**config.mk**
```make
export PLATFORM = ihp-sg13g2
export DESIGN_NAME = seq_recursive_mult16_ctrl
export DESIGN_NICKNAME = d
export VERILOG_FILES = /design/src/rtl/seq_recursive_mult16_ctrl.sv
export SDC_FILE = /design/constraint.sdc
export NUM_CORES = 1
export LEC_CHECK = 0
export BUFFER_PORTS_ARGS = -buffer_cell sg13g2_buf_2
export CELL_PAD_IN_SITES_DETAIL_PLACEMENT = 1
export CELL_PAD_IN_SITES_GLOBAL_PLACEMENT = 1
export CORE_MARGIN = 20
export CORE_UTILIZATION = 50
export DETAILED_ROUTE_END_ITERATION = 7
export GPL_ROUTABILITY_DRIVEN = 0
export PLACE_DENSITY = 0.88
export SLEW_MARGIN = 20
export SYNTH_ARGS = -nofsm -noshare
export SYNTH_HDL_FRONTEND = slang
export SYNTH_SLANG_ARGS = --single-unit
```
**constraint.sdc**
```tcl
create_clock -name clk -period 8.7 [get_ports clk]
set_input_delay 0.87 -clock clk [delete_from_list [all_inputs] [get_ports clk]]
set_output_delay 0.87 -clock clk [all_outputs]
set_load 0.01 [all_outputs]
```
**src/rtl/seq_recursive_mult16_ctrl.sv**
```systemverilog
// Sequencer for a 2W x 2W product built from four W x W partial products on one shared sub-multiplier.
// Each step is held MUL_LAT+1 cycles; the shifted partial product is accumulated on the last hold cycle.
module seq_recursive_mult16_ctrl #(
    parameter int         HALF_W     = 8,
    parameter int         MUL_LAT    = 0,
    parameter logic [3:0] EXACT_MASK = 4'b1000
) (
    input  logic                  clk,
    input  logic                  rst_n,
    input  logic                  in_valid,
    output logic                  in_ready,
    input  logic [2*HALF_W-1:0]   a,
    input  logic [2*HALF_W-1:0]   b,
    output logic [HALF_W-1:0]     mul_a,
    output logic [HALF_W-1:0]     mul_b,
    output logic                  mul_en,
    output logic                  mul_exact,
    input  logic [2*HALF_W-1:0]   mul_p,
    output logic                  out_valid,
    input  logic                  out_ready,
    output logic [4*HALF_W-1:0]   y,
    output logic                  busy
);

    typedef enum logic [1:0] {S_IDLE, S_RUN, S_DONE} state_t;

    localparam logic [1:0] LAST_HOLD = 2'(MUL_LAT);

    state_t                state_q;
    logic [2*HALF_W-1:0]   a_q, b_q;
    logic [4*HALF_W:0]     acc_q, acc_d;
    logic [1:0]            step_q, step_d;
    logic [1:0]            hold_q;
    logic                  last_hold;
    logic                  in_ready_q, out_valid_q, busy_q;
    logic                  mul_en_q, mul_exact_q;
    logic [HALF_W-1:0]     mul_a_q, mul_b_q;
    logic [4*HALF_W-1:0]   y_q;

    // Steps 0,1 use the low half of a; steps 0,2 use the low half of b.
    function automatic logic [HALF_W-1:0] op_a(input logic [1:0] k, input logic [2*HALF_W-1:0] av);
        return k[1] ? av[2*HALF_W-1:HALF_W] : av[HALF_W-1:0];
    endfunction

    function automatic logic [HALF_W-1:0] op_b(input logic [1:0] k, input logic [2*HALF_W-1:0] bv);
        return k[0] ? bv[2*HALF_W-1:HALF_W] : bv[HALF_W-1:0];
    endfunction

    function automatic logic [4*HALF_W:0] part_shift(input logic [1:0] k, input logic [2*HALF_W-1:0] p);
        logic [4*HALF_W:0] pe;
        pe = {{(2*HALF_W+1){1'b0}}, p};
        case (k)
            2'd0:    return pe;
            2'd1,
            2'd2:    return pe << HALF_W;
            default: return pe << (2*HALF_W);
        endcase
    endfunction

    always_comb begin
        acc_d     = acc_q + part_shift(step_q, mul_p);
        step_d    = step_q + 2'd1;
        last_hold = (hold_q == LAST_HOLD);
    end

    always_ff @(posedge clk or negedge rst_n) begin
        if (!rst_n) begin
            state_q     <= S_IDLE;
            a_q         <= '0;
            b_q         <= '0;
            acc_q       <= '0;
            step_q      <= '0;
            hold_q      <= '0;
            in_ready_q  <= 1'b1;
            out_valid_q <= 1'b0;
            busy_q      <= 1'b0;
            mul_en_q    <= 1'b0;
            mul_exact_q <= 1'b0;
            mul_a_q     <= '0;
            mul_b_q     <= '0;
            y_q         <= '0;
        end else begin
            case (state_q)
                S_IDLE: begin
                    if (in_valid) begin
                        a_q         <= a;
                        b_q         <= b;
                        acc_q       <= '0;
                        step_q      <= '0;
                        hold_q      <= '0;
                        state_q     <= S_RUN;
                        in_ready_q  <= 1'b0;
                        busy_q      <= 1'b1;
                        mul_en_q    <= 1'b1;
                        mul_a_q     <= op_a(2'd0, a);
                        mul_b_q     <= op_b(2'd0, b);
                        mul_exact_q <= EXACT_MASK[0];
                    end
                end
                S_RUN: begin
                    if (last_hold) begin
                        hold_q <= '0;
                        acc_q  <= acc_d;
                        if (step_q == 2'd3) begin
                            // Last partial product in; isolate the sub-multiplier while the result waits.
                            state_q     <= S_DONE;
                            out_valid_q <= 1'b1;
                            y_q         <= acc_d[4*HALF_W-1:0];
                            mul_en_q    <= 1'b0;
                            mul_exact_q <= 1'b0;
                            mul_a_q     <= '0;
                            mul_b_q     <= '0;
                        end else begin
                            step_q      <= step_d;
                            mul_a_q     <= op_a(step_d, a_q);
                            mul_b_q     <= op_b(step_d, b_q);
                            mul_exact_q <= EXACT_MASK[step_d];
                        end
                    end else begin
                        hold_q <= hold_q + 2'd1;
                    end
                end
                S_DONE: begin
                    if (out_ready) begin
                        state_q     <= S_IDLE;
                        out_valid_q <= 1'b0;
                        busy_q      <= 1'b0;
                        in_ready_q  <= 1'b1;
                    end
                end
                default: begin
                    state_q     <= S_IDLE;
                    in_ready_q  <= 1'b1;
                    out_valid_q <= 1'b0;
                    busy_q      <= 1'b0;
                    mul_en_q    <= 1'b0;
                end
            endcase
        end
    end

    assign in_ready  = in_ready_q;
    assign out_valid = out_valid_q;
    assign busy      = busy_q;
    assign mul_en    = mul_en_q;
    assign mul_exact = mul_exact_q;
    assign mul_a     = mul_a_q;
    assign mul_b     = mul_b_q;
    assign y         = y_q;

endmodule

```
; ---- Word level (Yosys, flattened, before mapping)
; Index checks and enable logic that the tools add are counted.
[op_classes]
n_addsub = 3
n_lt_le_gt_ge = 1
n_bitwise = 3
reduce_logical = 14
n_eq_ne = 10
mux = 42
[op_table]
columns = op, count
row1 = $mux W33, 2
row2 = $pmux W33 S2, 1
row3 = $mux W8, 8
row4 = $pmux W32 S2, 1
row5 = $add A33 B32 Y33, 1
row6 = $pmux W8 S2, 2
row7 = $mux W2, 8
row8 = $reduce_and A4 Y1, 4
row9 = $pmux W1 S3, 4
row10 = $mux W1, 11
row11 = $ne A2 B2 Y1 const B, 5
row12 = $reduce_and A3 Y1, 3
row13 = $pmux W2 S2, 2
row14 = $eq A2 B2 Y1 const B, 3
row15 = $logic_not A2 Y1, 3
row16 = $pmux W2 S3, 1
row17 = $add A2 B1 Y2 const B, 2
row18 = $eq A2 B1 Y1 const B, 2
row19 = $reduce_and A2 Y1, 2
row20 = $lt A2 B3 Y1 const B, 1
row21 = $not A1 Y1, 3
row22 = $bmux W1 S2, 1
row23 = $pmux W1 S2, 1
row24 = $reduce_bool A2 Y1, 1
row25 = $reduce_or A2 Y1, 1
[word_totals]
inputBits = 52
ff_bits = 124
elab_cells = 87

; ---- Logic depth before layout (Yosys ltp)
; Gate-level depths: netlist of run 1.
[depth]
ltp_word = 6
ltp_mapped = 21

; ---- Worst setup path before layout of run 1
; Ideal clock, no wire load.
[synth_timing]
path_type = input -> register
startpoint = input mul_p[1]
endpoint = register acc_q[31]
t_required_ns = 8.582
n_path_buf = 4
path_slack_ns = 5.317
arrival_ns = 3.266
setup_ns = 0.118
path_stages = 19
path_cell_list = buf_1 > a22oi_1 > and3_1 > nor3_1 > a21o_1 > a221oi_1 > o21ai_1 > buf_4 > a221oi_1 > buf_2 > nand4_1 > a22oi_1 > buf_2 > nor4_1 > nor4_2 > a221oi_1 > or2_1 > a221oi_1 > mux2_1
[synth_via]
elab_chain_len = 4
[synth_lines]
columns = item, line_no
row1 = from (decl), 18  ; input logic [2*HALF_W-1:0] mul_p,
row2 = $pmux W32 S2, 52  ; case (k)
row3 = $add A33 B32 Y33, 61  ; acc_d = acc_q + part_shift(step_q, mul_p);
row4 = $mux W33, 101  ; if (last_hold) begin
row5 = $pmux W33 S2, 83  ; case (state_q)
row6 = to (signal assigned), 71  ; acc_q <= '0;
row7 = to (signal assigned), 88  ; acc_q <= '0;
row8 = to (signal assigned), 103  ; acc_q <= acc_d;
row9 = to (decl), 31  ; logic [4*HALF_W:0] acc_q, acc_d;
; Every way passes these cells. The select of a mux whose other input is x is not followed.
; A chain may end at the register's enable or synchronous reset.

; ---- Worst setup path in the final report of run 1
[layout_timing]
startpoint = register step_q[0]
endpoint = register acc_q[31]
[layout_via]
elab_chain_len = 6
word_cells_on_any_way = 8
cone_classes = 1 x add/sub / 2 x eq/ne / 3 x mux / 2 x reduce/logical
[layout_lines]
columns = item, line_no
row1 = from (decl), 32  ; logic [1:0] step_q, step_d;
row2 = from (signal assigned), 114  ; step_q <= step_d;
row3 = $eq A2 B1 Y1 or $eq A2 B2 Y1 (tied branches), 52
row4 = $reduce_or A2 Y1, 52
row5 = $pmux W32 S2 *, 52
row6 = $add A33 B32 Y33 *, 61
row7 = $mux W33 *, 101
row8 = $pmux W33 S2 *, 83
; Every way passes the cells marked *; elsewhere a longest branch is shown, timed or not. The select of a mux whose other input is x is not followed.

==> flow_summary.ini, run 1 <==
[outcome]
status = complete, but fails checks
violations = max-fanout violations

[power_and_ir_drop]
sw_frac_of_total = 0.3305
cellInternalPower_uw = 2151
p_leak_uw = 0.6724
p_seq_frac = 0.388
switchingPower_uw = 1062
ir_worst_vdd_mv = 3.204
clkPwrFrac = 0.240
combPwrFrac = 0.372
power_density_nw_per_um2 = 198.8

[die]
start_util = 0.5126
rows = 43
dieHeight_um = 206.1
coreArea_um2 = 26920
fp.dieW_um = 206.1
die_area_um2 = 42490
ios = 105
nWellTaps = 0

[layout]
regArea_um2 = 6026
fin_cells = 1055
drive_above_1_share = 0.1507
fillers = 1798
nets = 1104
synthToLayoutAreaGrowth_pct = 17.11
diodes = 0
multiInputGateArea_um2 = 6882

[timing]
rsz0062_at_grt = no
drv_slew = 0
drv_fanout = 1
tightest_slew_ps = 389.8
hold_viol_final = 0
period_share = 0.4549
slew_headroom = 0.8445
period_needed_ps = 3958
fmax_mhz = 252.7
finalSetupViolCount = 0
setup_tns_ps = 0
finalClockSkew_ps = 8.757

[grt]
first_global_vias = 7310
antenna_found_initial = 0
grt_pass1_wl_mm = 49.69
grt_start_max_net_pins = 17
grt_usage = 0.1008
grt_overflow_total = 0

[routing]
routed_wl_mm = 31.48
ant_nets = 0
drt_iter0_drc = 382
wl_per_cell_um = 29.84
dr_wl_metal3_mm = 13.48
wl_metal2_mm = 17.23
maxUsedRoutingLayer = Metal5
num_vias = 6854
vias_per_cell = 6.497
first_pass_iters = 4
drc_errors = 0
wl_metal4_um = 723

[clock_tree]
clk_latency_ps = 370
clock_sinks = 123
tritoncts = built
path_clk_slew_ps = 30
cts_buffers = 49
htreeDepth = 5
post_cts_resized = 0
cts_root_buf = buf_8
clockBufferDepth = 3
cts_setup_buffers = 0
postCtsHoldBufs = 0

[yosys]
synth.avg_cell_area_um2 = 15.26
synthCells = 904
synth_top_area_share = 0.4367
synth_seq_area_share = 0.4367
yosysWarnings = 1
syn_area_um2 = 13800
synth-seq-cells = 123
yosys.area.top_type = dfrbpq_1
synthTopCellsByArea = dfrbpq_1 44%, o21ai_1 8.7%, mux2_1 7.5%
synth_cell_types = 34
synth.net_count = 956
synth_ff_type = dfrbpq_1

[setup_path]
path_max_fanout = 8
cp-start-kind = register
critPathMaxStageDelay_ps = 340
reg2reg_from = step_q[0]$_DFFE_PN0P_
crit_arrival_ps = 4210
crit_type = register to register
crit_path_cell_trace = buf_1 -> xor2_1 -> buf_1 -> a22oi_1 -> xnor2_1 -> nor4_1 -> a221oi_1 -> o21ai_1 -> a221oi_1 -> nand4_1 -> a22oi_1 -> nor4_1 -> nor4_2 -> a221oi_1 -> or2_1 -> a221oi_1 -> mux2_1
crit_top_cell = a221oi_1
crit_slowest_cell = a221oi_1
end_kind = register
crit_required_ps = 8950
reg2reg_depth = 17
crit_family = compound AO/OA/AOI/OAI gates
rr_endpoint = acc_q[31]$_DFFE_PN0P_
cp.buffers_inverters = 2
reg2reg_slack_ps = 4740

[place]
dp_cells = 1001
port_buffers = 104
dpl.hpwl_mm = 23.44

[run]
cap_violations = 0

[worst_hold_path]
hold_depth = 2
min_from = y[14]$_DFFE_PN0P_
holdPathEnd = y[14]$_DFFE_PN0P_
hold_class = register to register
## worst reg2reg max path, stage delays in order (launching register included)
cell and delay [ps]:
dfrbpq_1 280, buf_1 210, xor2_1 200, buf_1 170, a22oi_1 290, xnor2_1 160, nor4_1 70, a221oi_1 310
o21ai_1 270, a221oi_1 340, nand4_1 250, a22oi_1 300, nor4_1 130, nor4_2 210, a221oi_1 190, or2_1 170
a221oi_1 170, mux2_1 130
## cell usage in the layout, fill, tap and decap left out, types with 16 or more instances in the layout
cell type,instances
xnor2_1,42
buf_1,86
dfrbpq_1,123
mux2_1,57
nor2_1,47
a22oi_1,40
xor2_1,20
a21oi_1,52
nand2_1,125
and2_1,23
buf_8,33
inv_1,33
buf_2,104
a221oi_1,18
buf_16,16
o21ai_1,132
## state kept, by name, indices dropped and copies added (netlist names), 2 cells and up
name	cells
step_q	2
mul_a	8
state_q	2
y	32
hold_q	2
acc_q	32
a_q	16
b_q	16
mul_b	8
## synthesized netlist by cell type, types with 15 or more instances
| cell | instances |
|---|---|
| xor2_1 | 20 |
| a21o_1 | 15 |
| nand2_1 | 125 |
| xnor2_1 | 42 |
| and2_1 | 23 |
| inv_1 | 28 |
| dfrbpq_1 | 123 |
| mux2_1 | 57 |
| a21oi_1 | 52 |
| a22oi_1 | 40 |
| o21ai_1 | 132 |
| a221oi_1 | 18 |
| buf_1 | 80 |
| nor2_1 | 47 |
## layout make-up
type,count,area share
Clock buffer,49,0.09308
Clock inverter,5,0.001684
Inverter,28,0.009432
Multi-Input combinational cell,660,0.4259
Sequential cell,123,0.3729
Timing Repair Buffer,190,0.09701
## worst max path at each step
stage / startpoint / endpoint / slack [ps] / cells after the start
2_1_floorplan: mul_p[1] / acc_q[31]$_DFFE_PN0P_ / 5320 / 19
3_3_place_gp: mul_p[3] / acc_q[31]$_DFFE_PN0P_ / 4790 / 17
3_5_place_dp: mul_p[3] / acc_q[31]$_DFFE_PN0P_ / 4690 / 17
4_1_cts: step_q[0]$_DFFE_PN0P_ / acc_q[31]$_DFFE_PN0P_ / 4840 / 17
5_1_grt: step_q[0]$_DFFE_PN0P_ / acc_q[31]$_DFFE_PN0P_ / 4430 / 17
6_report: step_q[0]$_DFFE_PN0P_ / acc_q[31]$_DFFE_PN0P_ / 4740 / 17
## per-stage QoR
stage	area, µm²	utilization	hold WS, ps	setup slack, ps	total power [µW]
after global routing	16160	0.6003	298.2	4435	3408
after detailed placement	14630	0.5434	275.0	4691	2424
after global placement	14630	0.5434	269.7	4788	2365
after floorplan	13800	-	260.5	5317	2085
after CTS	16160	0.6003	281.4	4841	3224
final	16160	0.6003	278.0	4742	3213
## per-layer routing
| layer | track usage | vias to the layer above |
|---|---|---|
| Metal5 | 0 | - |
| Metal4 | 0 | 8 |
| Metal3 | 0.1531 | 114 |
| Metal2 | 0.2628 | 3231 |
| Metal1 | - | 3501 |
## power by group through the flow
| stage | sequential [µW] | clock (µW) | combinational (µW) |
|---|---|---|---|
| finish | 1250 | 772 | 1190 |
| global route | 1270 | 810 | 1330 |
| CTS | 1250 | 780 | 1200 |
| detailed placement | 1250 | 0 | 1170 |
| global placement | 1240 | 0 | 1120 |
| floorplan | 1210 | 0 | 875 |
## logic make-up after synthesis
| family | after synthesis | share of synthesized area |
|---|---|---|
| and+or+nand+nor | 282 | 0.1712 |
| AOI/OAI and AO/OA | 259 | 0.1873 |
| DFF | 123 | 0.4367 |
| buffers and inverters | 121 | 0.06457 |
| xor gates and xnor gates | 62 | 0.06523 |
| muxes | 57 | 0.07496 |
(Power assumes the default switching activity.)
==> run 2: changes to the inputs <==
--- a/config.mk
+++ b/config.mk
@@ -9,10 +9,10 @@
 export CELL_PAD_IN_SITES_DETAIL_PLACEMENT = 1
 export CELL_PAD_IN_SITES_GLOBAL_PLACEMENT = 1
 export CORE_MARGIN = 20
-export CORE_UTILIZATION = 50
+export CORE_UTILIZATION = 47
 export DETAILED_ROUTE_END_ITERATION = 7
 export GPL_ROUTABILITY_DRIVEN = 0
-export PLACE_DENSITY = 0.88
+export PLACE_DENSITY = 0.83
 export SLEW_MARGIN = 20
 export SYNTH_ARGS = -nofsm -noshare
 export SYNTH_HDL_FRONTEND = slang
==> constraint.sdc (replaced) <==
create_clock -name clk -period 3.8 [get_ports clk]
set_input_delay 0.38 -clock clk [delete_from_list [all_inputs] [get_ports clk]]
set_output_delay 0.38 -clock clk [all_outputs]
set_load 0.01 [all_outputs]
==> run 2 against run 1 <==
The run still ends with max-fanout violations unresolved. Non-clock buffer count increased by 6. Clock skew about the same. Setup slack got worse by 4400 ps. Critical path type unchanged. Largest power group unchanged.
==> flow_summary.ini, run 2 (same netlist as run 1, synthesis figures left out) <==
[routing]
drc_errors = 0
wl_per_cell_um = 29.24
drt_iter0_drc = 277
maxUsedRoutingLayer = Metal4
ant_nets = 0
wl_metal2_mm = 16.84
routed_wl_mm = 31.02
first_pass_iters = 4
wl_metal4_um = 651
num_vias = 6775
vias_per_cell = 6.385
dr_wl_metal3_mm = 13.54

[run]
cap_violations = 0

[clock_tree]
post_cts_resized = 0
path_clk_slew_ps = 30
cts_root_buf = buf_8
htreeDepth = 5
cts_setup_buffers = 0
postCtsHoldBufs = 0
clockBufferDepth = 3
clk_latency_ps = 370
tritoncts = built
clock_sinks = 123
cts_buffers = 49

[timing]
period_needed_ps = 3474
drv_fanout = 1
slew_headroom = 0.8479
hold_viol_final = 0
rsz0062_at_grt = no
period_share = 0.9142
finalClockSkew_ps = 8.274
tightest_slew_ps = 381.4
drv_slew = 0
finalSetupViolCount = 0
fmax_mhz = 287.9
setup_tns_ps = 0
setup_slack_ps = 326.2

[layout]
nets = 1110
final_cell_mix = 132 x o21ai_1, 125 x nand2_1, 123 x dfrbpq_1, 104 x buf_2, 92 x buf_1
synthToLayoutAreaGrowth_pct = 17.42
diodes = 0
fillers = 1895
drive_above_1_share = 0.1499
final_common_cell = o21ai_1

[setup_path]
crit_type = register to register
end_kind = register
crit_required_ps = 4050
path_max_fanout = 7
crit_arrival_ps = 3730
cp-start-kind = register

[outcome]
violations = max-fanout violations
status = complete, but fails checks

[grt]
grt_start_max_net_pins = 17
grt_overflow_total = 0
antenna_found_initial = 0
grt_pass1_wl_mm = 48.56
grt_usage = 0.09284
first_global_vias = 7276

[worst_hold_path]
hold_class = input pin to register

[die]
dieHeight_um = 211.3
rows = 44
start_util = 0.4855
nWellTaps = 0
coreArea_um2 = 28420
ios = 105
fp.dieW_um = 211.3
die_area_um2 = 44670

[power_and_ir_drop]
power_density_nw_per_um2 = 451.2
p_leak_uw = 0.7688
ir_worst_vdd_mv = 8.468

[place]
dpl.hpwl_mm = 23.87
place_ws_ps = 377.2
port_buffers = 104
[run 2: final cells by class]
cell class	instances	area (µm²)	area share
flip-flops and latches	123	6026	0.3719
clock inverters	5	27.22	0.001680
repair buffers	196	1611	0.09944
clock buffers	49	1504	0.09283
multi-input cells	660	6882	0.4247
inverters	28	152.4	0.009407
[run 2: routing by layer]
metal | global-route usage | vias to the layer above
Metal1 | - | 3519
Metal2 | 0.2308 | 3163
Metal3 | 0.1483 | 93
Metal4 | 0.001385 | 0
Metal5 | 0 | -
[run 2: final timing paths]
| check | slack (ps) | endpoint | cells past startpoint | start |
|---|---|---|---|---|
| min | 200 | b_q[12]$_DFFE_PN0P_ | 2 | b[12] |
| min in group asynchronous | 240 | b_q[3]$_DFFE_PN0P_ | 1 | rst_n |
| min reg2reg | 280 | y[12]$_DFFE_PN0P_ | 2 | y[12]$_DFFE_PN0P_ |
| max | 330 | acc_q[31]$_DFFE_PN0P_ | 17 | step_q[1]$_DFFE_PN0P_ |
| max reg2reg | 330 | acc_q[31]$_DFFE_PN0P_ | 17 | step_q[1]$_DFFE_PN0P_ |
| max in group asynchronous | 2570 | y[28]$_DFFE_PN0P_ | 5 | rst_n |
[run 2: power by group]
group / internal (µW) / total [µW] / switching (µW)
registers: 2570 / 2840 / 267
clock network: 1250 / 1760 / 508
logic: 1100 / 2710 / 1610
[run 2: critical path, cell delays in order (launching register included)]
cell      delay, ps
dfrbpq_1        220
buf_1           150
xor2_1          140
buf_1           160
a22oi_1         170
nor2b_1         150
nor4_1           70
a221oi_1        300
o21ai_1         160
a221oi_1        320
nand4_1         250
a22oi_1         300
nor4_1          130
nor4_2          200
a221oi_1        180
or2_1           160
a221oi_1        170
mux2_1          130
[run 2: metrics by stage]
stage / util / total power (µW) / hold slack (ps) / cell area (µm²) / cells
2_1_floorplan: - / 4773 / 260.5 / 13800 / 904
3_3_place_gp: 0.5162 / 5436 / 268.5 / 14670 / 1007
3_5_place_dp: 0.5162 / 5550 / 274.9 / 14670 / 1007
4_1_cts: 0.5701 / 7351 / 173.4 / 16200 / 1061
5_1_grt: 0.5701 / 7761 / 160.0 / 16200 / 1061
6_report: 0.5701 / 7310 / 200.8 / 16200 / 1061
==> run 3: changes to the inputs <==
--- a/config.mk
+++ b/config.mk
@@ -5,11 +5,12 @@
 export SDC_FILE = /design/constraint.sdc
 export NUM_CORES = 1
 export LEC_CHECK = 0
+export ABC_AREA = 1
 export BUFFER_PORTS_ARGS = -buffer_cell sg13g2_buf_2
 export CELL_PAD_IN_SITES_DETAIL_PLACEMENT = 1
 export CELL_PAD_IN_SITES_GLOBAL_PLACEMENT = 1
 export CORE_MARGIN = 20
-export CORE_UTILIZATION = 47
+export CORE_UTILIZATION = 46
 export DETAILED_ROUTE_END_ITERATION = 7
 export GPL_ROUTABILITY_DRIVEN = 0
 export PLACE_DENSITY = 0.83
==> run 3 against run 2 <==
Core utilization rose by 1.2 points. Worst hold slack better by 2.4 ps. The run still ends with max-fanout violations unresolved. Clock-buffer cell count stayed put. Critical path type unchanged. Sequential cell count stayed put. Setup slack improved by 430 ps. Critical endpoint is now y[30]$_DFFE_PN0P_.
==> flow_summary.ini, run 3 <==
[place]
port_buffers = 104
dp_cells = 853
dpl.hpwl_mm = 20.32

[die]
ios = 105
die_area_um2 = 39690
rows = 41
coreArea_um2 = 24620
fp.dieW_um = 199.2
dieHeight_um = 199.2
nWellTaps = 0
start_util = 0.4737

[timing]
finalSetupViolCount = 0
slew_headroom = 0.7521
finalClockSkew_ps = 10.67
rsz0062_at_grt = no
drv_fanout = 1
fmax_mhz = 328.6
hold_viol_final = 0
tightest_slew_ps = 621.5
holdWs_ps = 203.2
period_needed_ps = 3043
drv_slew = 0
setup_tns_ps = 0
period_share = 0.8009

[yosys]
synth_top_area_share = 0.5167
syn_area_um2 = 11660
synth_ff_type = dfrbpq_1
synthTopCellsByArea = dfrbpq_1 52%, mux2_1 7.8%, nand2_1 4.7%
synth_cell_types = 23
synth_seq_area_share = 0.5167
synth.most_common_cell = dfrbpq_1
yosys.area.top_type = dfrbpq_1
yosysWarnings = 1
synth.avg_cell_area_um2 = 16.18
synth.net_count = 773
synthCells = 721
synth-seq-cells = 123
ys_top_cells_by_count = 123 x dfrbpq_1, 85 x inv_1, 76 x nand2_1

[clock_tree]
clock_sinks = 123
path_clk_slew_ps = 20
post_cts_resized = 0
cts_root_buf = buf_8
tritoncts = built
htreeDepth = 5
cts_buffers = 49
clk_latency_ps = 370
cts_setup_buffers = 0
postCtsHoldBufs = 0
clockBufferDepth = 3

[layout]
final_cell_mix = 123 x dfrbpq_1, 104 x buf_2, 90 x inv_1, 76 x nand2_1, 73 x nor2_1
final_common_cell = dfrbpq_1
fin_cells = 907
drive_above_1_share = 0.2062
diodes = 0
synthToLayoutAreaGrowth_pct = 22.81
nets = 956

[setup_path]
crit_family = simple AND/OR/NAND/NOR gates
reg2reg_from = step_q[0]$_DFFE_PN0P_
crit_top_cell = nand2_2
critPathMaxStageDelay_ps = 210
rr_endpoint = y[30]$_DFFE_PN0P_
reg2reg_slack_ps = 760
cp-start-kind = register
reg2reg_depth = 37
crit_type = register to register
cp.buffers_inverters = 1
crit_slowest_cell = dfrbpq_1
path_max_fanout = 8
crit_arrival_ps = 3290
end_kind = register
crit_required_ps = 4050

[worst_hold_path]
hold_depth = 2
holdPathEnd = b_q[15]$_DFFE_PN0P_
min_from = b[15]
hold_class = input pin to register

[power_and_ir_drop]
power_density_nw_per_um2 = 434.4
p_leak_uw = 0.6548
ir_worst_vdd_mv = 10.88
p_total_uw = 6222

[grt]
grt_start_max_net_pins = 17
antenna_found_initial = 0
grt_pass1_wl_mm = 40.86
grt_usage = 0.08976
first_global_vias = 5964
grt_overflow_total = 0

[routing]
drc_errors = 0
vias_per_cell = 6.103
first_pass_iters = 4
ant_nets = 0
num_vias = 5535
routed_wl_mm = 26.14
wl_per_cell_um = 28.81
drt_iter0_drc = 202

[outcome]
violations = max-fanout violations
status = complete, but fails checks

[run]
cap_violations = 0
## run 3: logic make-up after synthesis
family | after synthesis | share of synthesized area
multiplexers | 50 | 0.07779
flip-flops | 123 | 0.5167
buffers and inverters | 112 | 0.05803
AO/OA/AOI/OAI | 142 | 0.1205
AND/OR/NAND/NOR | 262 | 0.1872
XOR/XNOR | 32 | 0.03983
## run 3: layout make-up
cell class	instances	area [µm²]
clock inverters	5	27.22
inverters	85	462.7
flip-flops and latches	123	6026
repair buffers	159	1343
clock buffers	49	1504
fillers	1612	10300
multi-input cells	486	4961
## run 3: power by group
group	internal, µW	switching (µW)
Sequential	2530	179
Clock	1250	493
Combinational	739	1040
Total	4510	1710
## run 3: metal layers
metal,track usage,vias to the layer above,wire [µm]
Metal1,-,2859,-
Metal2,0.2315,2580,14280
Metal3,0.1370,92,11250
Metal4,0.001467,4,600
Metal5,0,-,10
## run 3: worst max path at each step
stage                     startpoint                    end  slack (ps)  cells past startpoint
6_report       step_q[0]$_DFFE_PN0P_      y[30]$_DFFE_PN0P_         760                     37
5_1_grt        step_q[0]$_DFFE_PN0P_      y[30]$_DFFE_PN0P_         390                     37
4_1_cts        step_q[0]$_DFFE_PN0P_      y[30]$_DFFE_PN0P_         760                     37
3_5_place_dp   step_q[0]$_DFFE_PN0P_  acc_q[30]$_DFFE_PN0P_         780                     37
3_3_place_gp   step_q[0]$_DFFE_PN0P_  acc_q[29]$_DFFE_PN0P_         960                     35
2_1_floorplan               mul_p[0]  acc_q[29]$_DFFE_PN0P_        1270                     33
## run 3: stage by stage
step           utilization  setup WS [ps]  instance area (µm²)
4_1_cts             0.5817          757.4                14320
6_report            0.5817          756.7                14320
3_5_place_dp        0.5195          779.0                12790
5_1_grt             0.5817          391.7                14320
2_1_floorplan            -           1267                11660
3_3_place_gp        0.5195          960.0                12790
## run 3: worst reg2reg max path: cells and delay by family, from the launching register on
family	cells	stage delay, ps
buffers and inverters	1	180
AO/OA/AOI/OAI	1	200
AND/OR/NAND/NOR	35	2330
flip-flops	1	210
